==> src/rtl/uart_rx.sv <==
`default_nettype none
// ============================================================================
// Module      : uart_rx
// Description : 8N1 UART receiver. It samples each bit at mid-point and
//               reports a break (held-low line) only once.
// Revision    : 1.0 - initial release
// ============================================================================
module uart_rx #(
    parameter int CLKS_PER_BIT = 1250,
    parameter int HALF_BIT     = 625,
    parameter int CNT_W        = 11
) (
    input  logic             clk,
    input  logic             nrst,
    input  logic             rx,
    output logic [7:0]       data_out,
    output logic             data_valid,
    output logic             frame_err,
    output logic             busy,
    output logic [1:0]       state,
    output logic [3:0]       bit_count,
    output logic [CNT_W-1:0] count
);

    localparam logic [1:0] c_IDLE  = 2'd0;
    localparam logic [1:0] c_START = 2'd1;
    localparam logic [1:0] c_DATA  = 2'd2;
    localparam logic [1:0] c_STOP  = 2'd3;

    localparam logic [CNT_W-1:0] c_BIT_LAST  = CNT_W'(CLKS_PER_BIT - 1);
    localparam logic [CNT_W-1:0] c_HALF_LAST = CNT_W'(HALF_BIT - 1);

    logic             r_rx_meta;
    logic             r_rx_s;
    logic [1:0]       r_state;
    logic [CNT_W-1:0] r_count;
    logic [3:0]       r_bit_count;
    logic [7:0]       r_shift;
    logic [7:0]       r_data_out;
    logic             r_data_valid;
    logic             r_frame_err;
    logic             r_armed;

    always_ff @(posedge clk or negedge nrst) begin
        if (!nrst) begin
            r_rx_meta    <= 1'b1;
            r_rx_s       <= 1'b1;
            r_state      <= c_IDLE;
            r_count      <= '0;
            r_bit_count  <= '0;
            r_shift      <= '0;
            r_data_out   <= '0;
            r_data_valid <= 1'b0;
            r_frame_err  <= 1'b0;
            r_armed      <= 1'b1;
        end else begin
            r_rx_meta    <= rx;
            r_rx_s       <= r_rx_meta;
            r_data_valid <= 1'b0;
            r_frame_err  <= 1'b0;
            case (r_state)
                c_IDLE: begin
                    // After a framing error the line must go high again before
                    // a new start bit is accepted, so a break is flagged once.
                    if (!r_armed) begin
                        if (r_rx_s) begin
                            r_armed <= 1'b1;
                        end
                    end else if (!r_rx_s) begin
                        r_state     <= c_START;
                        r_count     <= '0;
                        r_bit_count <= '0;
                    end
                end
                c_START: begin
                    if (r_count == c_HALF_LAST) begin
                        r_count <= '0;
                        r_state <= r_rx_s ? c_IDLE : c_DATA;
                    end else begin
                        r_count <= r_count + 1'b1;
                    end
                end
                c_DATA: begin
                    if (r_count == c_BIT_LAST) begin
                        r_count     <= '0;
                        r_shift     <= {r_rx_s, r_shift[7:1]};
                        r_bit_count <= r_bit_count + 4'd1;
                        if (r_bit_count == 4'd7) begin
                            r_state <= c_STOP;
                        end
                    end else begin
                        r_count <= r_count + 1'b1;
                    end
                end
                c_STOP: begin
                    if (r_count == c_BIT_LAST) begin
                        r_count <= '0;
                        r_state <= c_IDLE;
                        if (r_rx_s) begin
                            r_data_out   <= r_shift;
                            r_data_valid <= 1'b1;
                        end else begin
                            r_frame_err <= 1'b1;
                            r_armed     <= 1'b0;
                        end
                    end else begin
                        r_count <= r_count + 1'b1;
                    end
                end
                default: r_state <= c_IDLE;
            endcase
        end
    end

    assign data_out   = r_data_out;
    assign data_valid = r_data_valid;
    assign frame_err  = r_frame_err;
    assign busy       = (r_state != c_IDLE);
    assign state      = r_state;
    assign bit_count  = r_bit_count;
    assign count      = r_count;

endmodule
`default_nettype wire

==> config.mk <==
export PLATFORM = asap7
export DESIGN_NAME = uart_rx
export DESIGN_NICKNAME = d
export VERILOG_FILES = /design/src/rtl/uart_rx.sv
export SDC_FILE = /design/constraint.sdc
export NUM_CORES = 1
export LEC_CHECK = 0
export ABC_AREA = 1
export BUFFER_PORTS_ARGS = -buffer_cell BUFx4_ASAP7_75t_R
export CORE_MARGIN = 1
export CORE_UTILIZATION = 45
export CORNER = BC
export CTS_CLUSTER_DIAMETER = 20
export DETAILED_ROUTE_END_ITERATION = 10
export GPL_TIMING_DRIVEN = 0
export PLACE_DENSITY = 0.66
export SYNTH_ARGS = -nofsm -noshare
export SYNTH_HDL_FRONTEND = slang
export SYNTH_SLANG_ARGS = --single-unit
==> constraint.sdc <==
# times in ps, capacitances in fF
create_clock -name clk -period 220 [get_ports clk]
set_input_delay 22 -clock clk [delete_from_list [all_inputs] [get_ports clk]]
set_output_delay 22 -clock clk [all_outputs]
set_load 5 [all_outputs]
* Word-level counts from Yosys, hierarchy flattened
Cells that the tools add are included.
** Word-level totals
- Input bits :: 3
- Output and inout bits :: 28
- Word-level logic and storage cells :: 63
- Register bits after elaboration :: 38
** Cells by class
- Mux-type cells :: 27
- Equal/unequal tests :: 13
- Add/sub/neg operators :: 2
- Reduce and logical (&&, ||, !) cells :: 11
** Operators by type and width (number)
- 2-to-1 mux 11 bit :: 4
- case mux 11 bit (3 select lines) :: 1
- 2-to-1 mux 2 bit :: 7
- inequality test 2 bit, second input constant :: 7
- 2-to-1 mux 4 bit :: 3
- adder 11 x 1 -> 11 bit, second input constant :: 1
- equality test 11 x 10 -> 1 bit, second input constant :: 1
- equality test 11 bit, second input constant :: 1
- 2-to-1 mux 1 bit :: 9
- case mux 2 bit (4 select lines) :: 1
- case mux 4 bit (2 select lines) :: 1
- AND reduction 3 bit :: 2
- AND reduction 6 bit :: 1
- nonzero test 2 bit :: 3
- adder 4 x 1 -> 4 bit, second input constant :: 1
- equality test 2 bit, second input constant :: 2
- equality test 4 x 3 -> 1 bit, second input constant :: 1
- AND reduction 2 bit :: 2
- AND reduction 4 bit :: 1
- equality test 2 x 1 -> 1 bit, second input constant :: 1
- zero test 2 bit :: 1
- case mux 1 bit (2 select lines) :: 1
- OR reduction 2 bit :: 1

* Depth between registers and ports, before layout
Gate-level depths: netlist of run 1.
- Depth in word-level cells :: 4
- Gate-level depth with buffers :: 9
- Gate-level depth less buffers :: 8

* Least setup slack after synthesis of run 1
Ideal clock, no wire load.
- Kind :: register to register
- Start :: register r_count[0] (netlist: count[0])
- End :: register r_count[8] (netlist: count[8])
- Path buffers :: 0
- Setup slack :: 21.7 ps
- Arrival :: 183.7 ps
- Setup time :: 14.6 ps
- Data required time :: 205.4 ps
- Cell stages (with the launch flop) :: 8
- Period minus slack after synthesis :: 198.3 ps
- Path through :: DFFASRHQNx1 -> INVx2 -> NAND3x1 -> NOR2x1 -> AOI21x1 -> NOR2x2 -> NAND2x1 -> AND2x2
** On the way
- Word-level cells in the longest chain between the ends :: 3
- Elaborated cells between the ends (all ways) :: 6
- Those cells by class :: 1 x add/sub; 2 x eq/ne; 3 x mux
** RTL lines
- start, declared :: RTL line 36 : logic [CNT_W-1:0] r_count;
- start signal, assigned :: RTL line 80 : r_count <= r_count + 1'b1;
- start signal, assigned :: RTL line 92 : r_count <= r_count + 1'b1;
- start signal, assigned :: RTL line 107 : r_count <= r_count + 1'b1;
- adder 11 x 1 -> 11 bit, or another cell as far along :: RTL line 80, 92, 107
- 2-to-1 mux 11 bit (on tied branches) :: RTL line 76, 84, 96
- case mux 11 bit (3 select lines) (*) :: RTL line 61 : case (r_state)
Mark *: on every way between the ends. The rest lies on a longest branch, timed or not.
A chain may end at the register's enable or synchronous reset.

* Worst setup path after layout of run 1
Ends and elaborated chain as after synthesis.

==> impl_metrics.py, run 1 <==
metrics = {
    "outcome": {
        "status": "complete, no violations",
    },
    "hold_path": {
        "hp-class": "in -> async",
    },
    "critical_path": {
        "path_cells": "INVx2, NAND3x1, NOR2x1, AOI21x1, NOR2x2, NAND2x1, AND2x2",
        "end_kind": "flip-flop",
        "cp_slowest_cell": "DFFASRHQNx1",
        "worst-setup-path-type": "reg -> reg",
        "crit_buf_inv": 1,
        "worstPathArrival_ps": 237,
        "crit_path_max_fanout": 8,
        "worstSetupStartpointType": "flip-flop",
        "cp_top_family": "simple AND/OR/NAND/NOR gates",
        "crit_required_ps": 246,
        "critical_path.max_stage_delay_ps": 57,
    },
    "sta": {
        "max_freq_mhz": 4742,
        "relSlewSlack_pct": 76.93,
        "fin_setup_tns_ps": 0,
        "finClkSkew_ps": 4.069,
        "grt_setup_unrepaired": "no",
        "holdWs_ps": 1.064,
        "worst_slew_pin_slew_ps": 73.82,
        "hold_viol_final": 0,
        "fin_crit_sh_pct": 95.85,
        "fin_crit_ps": 210.9,
        "setup_violations": 0,
        "final.setup.worst_slack_ps": 9.128,
        "report.final.slew_viol_count": 0,
    },
    "die": {
        "die_area_um2": 110.9,
        "initial_utilization_pct": 46.17,
        "die_x_um": 10.53,
        "die_h_um": 10.53,
        "io_pins": 31,
        "core_area_um2": 70.96,
        "rows": 31,
    },
    "grt": {
        "globalRoute.totalOverflow": 0,
        "grt_busiest_layer": "M2",
        "grt.total_usage_pct": 6.150,
        "grt_pass1_wl_um": 877,
        "grt_use_m3_pct": 12.76,
        "gr-usage-m2_pct": 13.29,
        "use_m4_pct": 2.204,
        "grt_pass1_vias": 2016,
        "grt_max_degree": 39,
    },
    "route": {
        "viasPerCell": 5.469,
        "dr_wl_m4_um": 30,
        "wire_per_inst_um": 1.366,
        "dr.pass1.iters": 2,
        "drc": 0,
        "drt-total-wl_um": 522,
        "drt-initial-drc-count": 20,
        "ant_nets": 0,
        "num_vias": 2089,
        "m3_length_um": 268,
        "wirelength_m2_um": 209,
    },
    "clock_tree": {
        "clk_pin_slew_ps": 28,
        "cts_tree": "built",
        "cts_sinks": 38,
        "cts_buffers": 5,
        "htreeDepth": 2,
        "clockRootBuffer": "BUFx2",
        "clk_latency_ps": 39,
        "clk_path_buf_depth": 2,
    },
    "synth": {
        "synthTopCellsByArea": "DFFASRHQNx1 44%, NOR2x1 9.6%, NAND2x1 6.4%, AO21x1 5.9%, INVx1 5.1%",
        "synthCells": 240,
        "synth_seq_area_share_pct": 43.97,
        "yosysTopAreaCell": "DFFASRHQNx1",
        "avgSynthCellArea_um2": 0.1365,
        "ys_ff_latch": 38,
        "syn_area_um2": 32.76,
        "yosysWarnings": 1,
        "ys_types": 28,
        "netlist.area_leader.share_pct": 43.97,
    },
    "final_layout": {
        "layout.nets": 322,
        "diodes": 0,
        "nFillCells": 408,
        "syn_to_final_growth_pct": 23.10,
        "drive_above_1_share_pct": 29.69,
        "regArea_um2": 14.41,
        "multiInputGateArea_um2": 14.93,
        "most-common-layout-cells": "38 x INVx1, 38 x DFFASRHQNx1, 38 x TIEHIx1, 36 x NOR2x1, 30 x BUFx4",
    },
    "pwr": {
        "leakagePower_nw": 20.97,
        "power_density_nw_per_um2": 18750,
        "irDropWorstVdd_mv": 5.298,
        "fin_total_pwr_w": 0.0007560,
    },
    "placement": {
        "post-dp-hpwl_um": 402.9,
        "place_ws_ps": 8.421,
        "io_buffers": 30,
        "gp_congestion": 0.5106,
    },
    "flow_run": {
        "maxCapViolCount": 0,
    },
}
## through the flow
| stage | area, um^2 | util [%] | instances |
|---|---|---|---|
| floorplan | 34.38 | - | 277 |
| global placement | 39.25 | 55.31 | 369 |
| detailed placement | 39.25 | 55.31 | 369 |
| CTS | 40.15 | 56.59 | 380 |
| global route | 40.33 | 56.83 | 382 |
| finish | 40.33 | 56.83 | 382 |
## cell families (layout without fill, tap and decap cells)
kind of cell           count (synthesis)  in the layout  synth area share, %
buffers and inverters                 57            100                10.32
AO/OA/AOI/OAI                         44             44                14.20
XOR/XNOR                               6              6                2.937
flip-flops                            38             38                43.97
other                                  1             38               0.1335
AND/OR/NAND/NOR                       94             94                28.44
## layout make-up
type | count | area share [%]
multi-input cells | 144 | 37.02
well taps | 62 | 4.483
inverters | 47 | 5.568
plain buffers | 10 | 2.820
tie cells | 38 | 4.121
flip-flops and latches | 38 | 35.72
clock buffers | 6 | 1.338
repair buffers | 35 | 8.568
clock inverters | 2 | 0.3615
## synth_stat cells, drive strengths merged
cell type / count
DFFASRHQN: 38
NAND2: 26
TIEHI: 1
BUF: 10
AOI211: 3
OAI22: 2
AND2: 15
NAND3: 6
OR4: 1
AND3: 1
AOI21: 5
AO21: 22
OAI21: 7
AND4: 2
XOR2: 6
OA21: 5
NOR2: 41
INV: 47
NOR3: 2
## worst reg2reg max path: stages, from the launching register on
cell and delay (ps):
DFFASRHQNx1 57, INVx2 15, NAND3x1 18, NOR2x1 14, AOI21x1 23, NOR2x2 28, NAND2x1 24, AND2x2 19
## worst paths after layout
check | start | endpoint | slack (ps) | cells past startpoint
worst max-delay path | count[0]$_DFFE_PN0P_ | count[8]$_DFFE_PN0P_ | 9 | 7
worst min-delay path | nrst | count[2]$_DFFE_PN0P_ | 1 | 2
worst max register to register | count[0]$_DFFE_PN0P_ | count[8]$_DFFE_PN0P_ | 9 | 7
worst min register to register | r_rx_meta$_DFF_PN1_ | r_rx_s$_DFF_PN1_ | 32 | 1
max in group asynchronous | nrst | r_armed$_DFFE_PN1P_ | 174 | 2
min in group clk | rx | r_rx_meta$_DFF_PN1_ | 8 | 3
## report_power, final
group	total [W]	internal [W]	leakage, nW	switching, W
Combinational	0.000410	0.000147	16.6	0.000263
Sequential	0.000200	0.000184	3.90	0.0000162
Clock	0.000146	0.0000564	0.468	0.0000899
Total	0.000756	0.000387	21.0	0.000369
## routing by layer
metal / up-vias / part of all wire [%]
M1: 845 / -
M2: 1157 / 40
M3: 66 / 51
M4: 21 / 5.7
M5: 0 / 2.7
M6: 0 / 0
M7: - / 0
## registers in the layout (all words and copies together) (netlist names)
register,count
r_rx_s,1
data_out,8
data_valid,1
frame_err,1
r_shift,8
bit_count,4
count,11
state,2
r_rx_meta,1
r_armed,1
## what timing repair did
item                                    4_1_cts  5_1_grt
endpoints found under the hold margin        36        0
endpoints found under the setup margin        0        2
hold buffers                                  3        0
resized for setup                             0        0
setup buffers                                 0        2
No activity file was read; power rests on OpenSTA's default activity.
==> run 2, diff against run 1 <==
--- a/config.mk
+++ b/config.mk
@@ -6,14 +6,13 @@
 export NUM_CORES = 1
 export LEC_CHECK = 0
 export ABC_AREA = 1
-export BUFFER_PORTS_ARGS = -buffer_cell BUFx4_ASAP7_75t_R
 export CORE_MARGIN = 1
 export CORE_UTILIZATION = 45
 export CORNER = BC
 export CTS_CLUSTER_DIAMETER = 20
 export DETAILED_ROUTE_END_ITERATION = 10
+export DONT_BUFFER_PORTS = 1
 export GPL_TIMING_DRIVEN = 0
-export PLACE_DENSITY = 0.66
 export SYNTH_ARGS = -nofsm -noshare
 export SYNTH_HDL_FRONTEND = slang
 export SYNTH_SLANG_ARGS = --single-unit
==> impl_metrics.py, run 2 (synthesis results as in run 1) <==
metrics = {
    "pwr": {
        "p_sw_share_pct": 47.27,
        "pwr-share-comb_pct": 51.5,
        "internal_power_w": 0.0004068,
        "power_frac_seq_pct": 26.1,
        "leakagePower_nw": 18.27,
        "power_density_nw_per_um2": 20430,
        "pwr-share-clk_pct": 22.3,
        "irDropWorstVdd_mv": 5.113,
        "switchingPower_w": 0.0003647,
        "fin_total_pwr_w": 0.0007716,
    },
    "route": {
        "ant_nets": 0,
        "wire_per_inst_um": 1.463,
        "drt-initial-drc-count": 15,
        "dr.pass1.iters": 4,
        "drc": 0,
        "num_vias": 1968,
        "drt-total-wl_um": 521,
        "viasPerCell": 5.528,
    },
    "final_layout": {
        "drive_above_1_share_pct": 23.47,
        "layout.nets": 296,
        "final_cell_count_no_fill": 356,
        "most-common-layout-cells": "38 x INVx1, 38 x DFFASRHQNx1, 38 x TIEHIx1, 36 x NOR2x1, 24 x NAND2x1",
        "syn_to_final_growth_pct": 15.27,
        "postLayoutCellArea_um2": 37.76,
        "fin_util_pct": 53.22,
        "diodes": 0,
        "largest_reg_flops": 11,
    },
    "clock_tree": {
        "clk_path_buf_depth": 2,
        "clockRootBuffer": "BUFx2",
        "cts_sinks": 38,
        "cts_buffers": 5,
        "cts_tree": "built",
        "htreeDepth": 2,
        "clk_latency_ps": 39,
        "clk_pin_slew_ps": 25,
        "ctsResizeCount": 0,
    },
    "critical_path": {
        "r2r_slack_ps": 8,
        "rr_endpoint": "count[6]$_DFFE_PN0P_",
        "worstSetupStartpointType": "flip-flop",
        "worstPathArrival_ps": 239,
        "end_kind": "flip-flop",
        "crit_required_ps": 247,
        "reg2reg_depth": 7,
        "worst-setup-path-type": "reg -> reg",
        "cp.depth": 7,
        "cp_top_family": "simple AND/OR/NAND/NOR gates",
        "crit_path_max_fanout": 7,
        "crit_buf_inv": 1,
        "path_cells": "BUFx10, NAND2x2, AOI21x1, NOR2x2, AND2x2, XOR2x2, AND2x4",
        "critical_path.max_stage_delay_ps": 46,
        "cp_slowest_cell": "DFFASRHQNx1",
        "worstReg2RegStart": "state[0]$_DFFE_PN0P_",
    },
    "die": {
        "die_x_um": 10.53,
        "initial_utilization_pct": 46.17,
        "io_pins": 31,
        "die_h_um": 10.53,
        "core_area_um2": 70.96,
        "die_area_um2": 110.9,
        "rows": 31,
    },
    "grt": {
        "grt_busiest_layer": "M2",
        "use_m4_pct": 2.425,
        "grt_pass1_wl_um": 880,
        "globalRoute.totalOverflow": 0,
        "gr-usage-m2_pct": 13.08,
        "grt_max_degree": 39,
        "grt_use_m3_pct": 13.04,
        "grt_pass1_vias": 1935,
        "grt.total_usage_pct": 6.240,
    },
    "sta": {
        "fin_setup_tns_ps": 0,
        "worst_slew_pin_slew_ps": 127.2,
        "finClkSkew_ps": 3.753,
        "report.final.slew_viol_count": 0,
        "fin_crit_ps": 211.6,
        "relSlewSlack_pct": 60.25,
        "fin_crit_sh_pct": 96.19,
        "max_freq_mhz": 4725,
        "hold_viol_final": 0,
        "setup_violations": 0,
        "grt_setup_unrepaired": "no",
    },
    "placement": {
        "dpl.cell_count": 339,
        "post-dp-hpwl_um": 398.9,
        "io_buffers": 0,
        "gp_congestion": 0.5071,
        "placed_cell_area_um2": 36.19,
    },
    "flow_run": {
        "maxCapViolCount": 0,
    },
    "outcome": {
        "status": "complete, no violations",
    },
    "hold_path": {
        "hp-class": "in -> async",
    },
}
## run 2: cell count changes in the layout (fill, tap and decap cells not counted), sizes merged
cell / delta
BUF: -24
INV: -2
## run 2: how the worst max path moves through the flow
| stage | end | from | slack [ps] |
|---|---|---|---|
| after detailed placement | count[8]$_DFFE_PN0P_ | count[0]$_DFFE_PN0P_ | 4 |
| after global placement | count[8]$_DFFE_PN0P_ | count[0]$_DFFE_PN0P_ | 4 |
| after CTS | count[8]$_DFFE_PN0P_ | count[0]$_DFFE_PN0P_ | 2 |
| final | count[6]$_DFFE_PN0P_ | state[0]$_DFFE_PN0P_ | 8 |
| after floorplan | count[8]$_DFFE_PN0P_ | count[0]$_DFFE_PN0P_ | 22 |
| after global routing | count[6]$_DFFE_PN0P_ | state[0]$_DFFE_PN0P_ | 4 |
## run 2: metrics by stage
stage / worst slack, ps / hold slack, ps
after floorplan: 21.67 / -3.792
after global placement: 4.449 / 6.411
after detailed placement: 3.794 / 6.321
after CTS: 1.715 / 2.585
after global routing: 3.621 / 2.707
final: 8.379 / 3.660
## run 2: worst reg2reg max path, stage by stage (launching register included)
cell,delay (ps)
DFFASRHQNx1,46
BUFx10,21
NAND2x2,14
AOI21x1,38
NOR2x2,23
AND2x2,22
XOR2x2,25
AND2x4,13
## run 2: metal layers
metal  vias to the layer above  wire length (um)
M3                          72               262
M7                           -                 0
M4                          23                39
M6                           0                 0
M1                         793                 -
M5                           0                20
M2                        1080               200
## run 2: final cells by class
| class | count | area (um^2) |
|---|---|---|
| Buffer | 10 | 1.137 |
| Clock buffer | 8 | 0.8456 |
| Fill cell | 420 | 33.20 |
| Inverter | 47 | 2.245 |
| Multi-Input combinational cell | 144 | 14.93 |
| Sequential cell | 38 | 14.41 |
| Tap cell | 62 | 1.808 |
| Tie cell | 38 | 1.662 |
| Timing Repair Buffer | 9 | 0.7290 |
## run 2: power groups by stage
stage                     clock, W  combinational [W]  sequential (W)
after CTS                 0.000175           0.000367        0.000202
after global routing      0.000182           0.000415        0.000203
after floorplan                  0           0.000330        0.000206
after detailed placement         0           0.000359        0.000207
after global placement           0           0.000359        0.000207
final                     0.000172           0.000398        0.000202
## run 2: what timing repair did
action,4_1_cts,5_1_grt
hold buffers,4,0
setup buffers,0,5
endpoints found under the hold margin,39,0
setup endpoints to repair,0,3
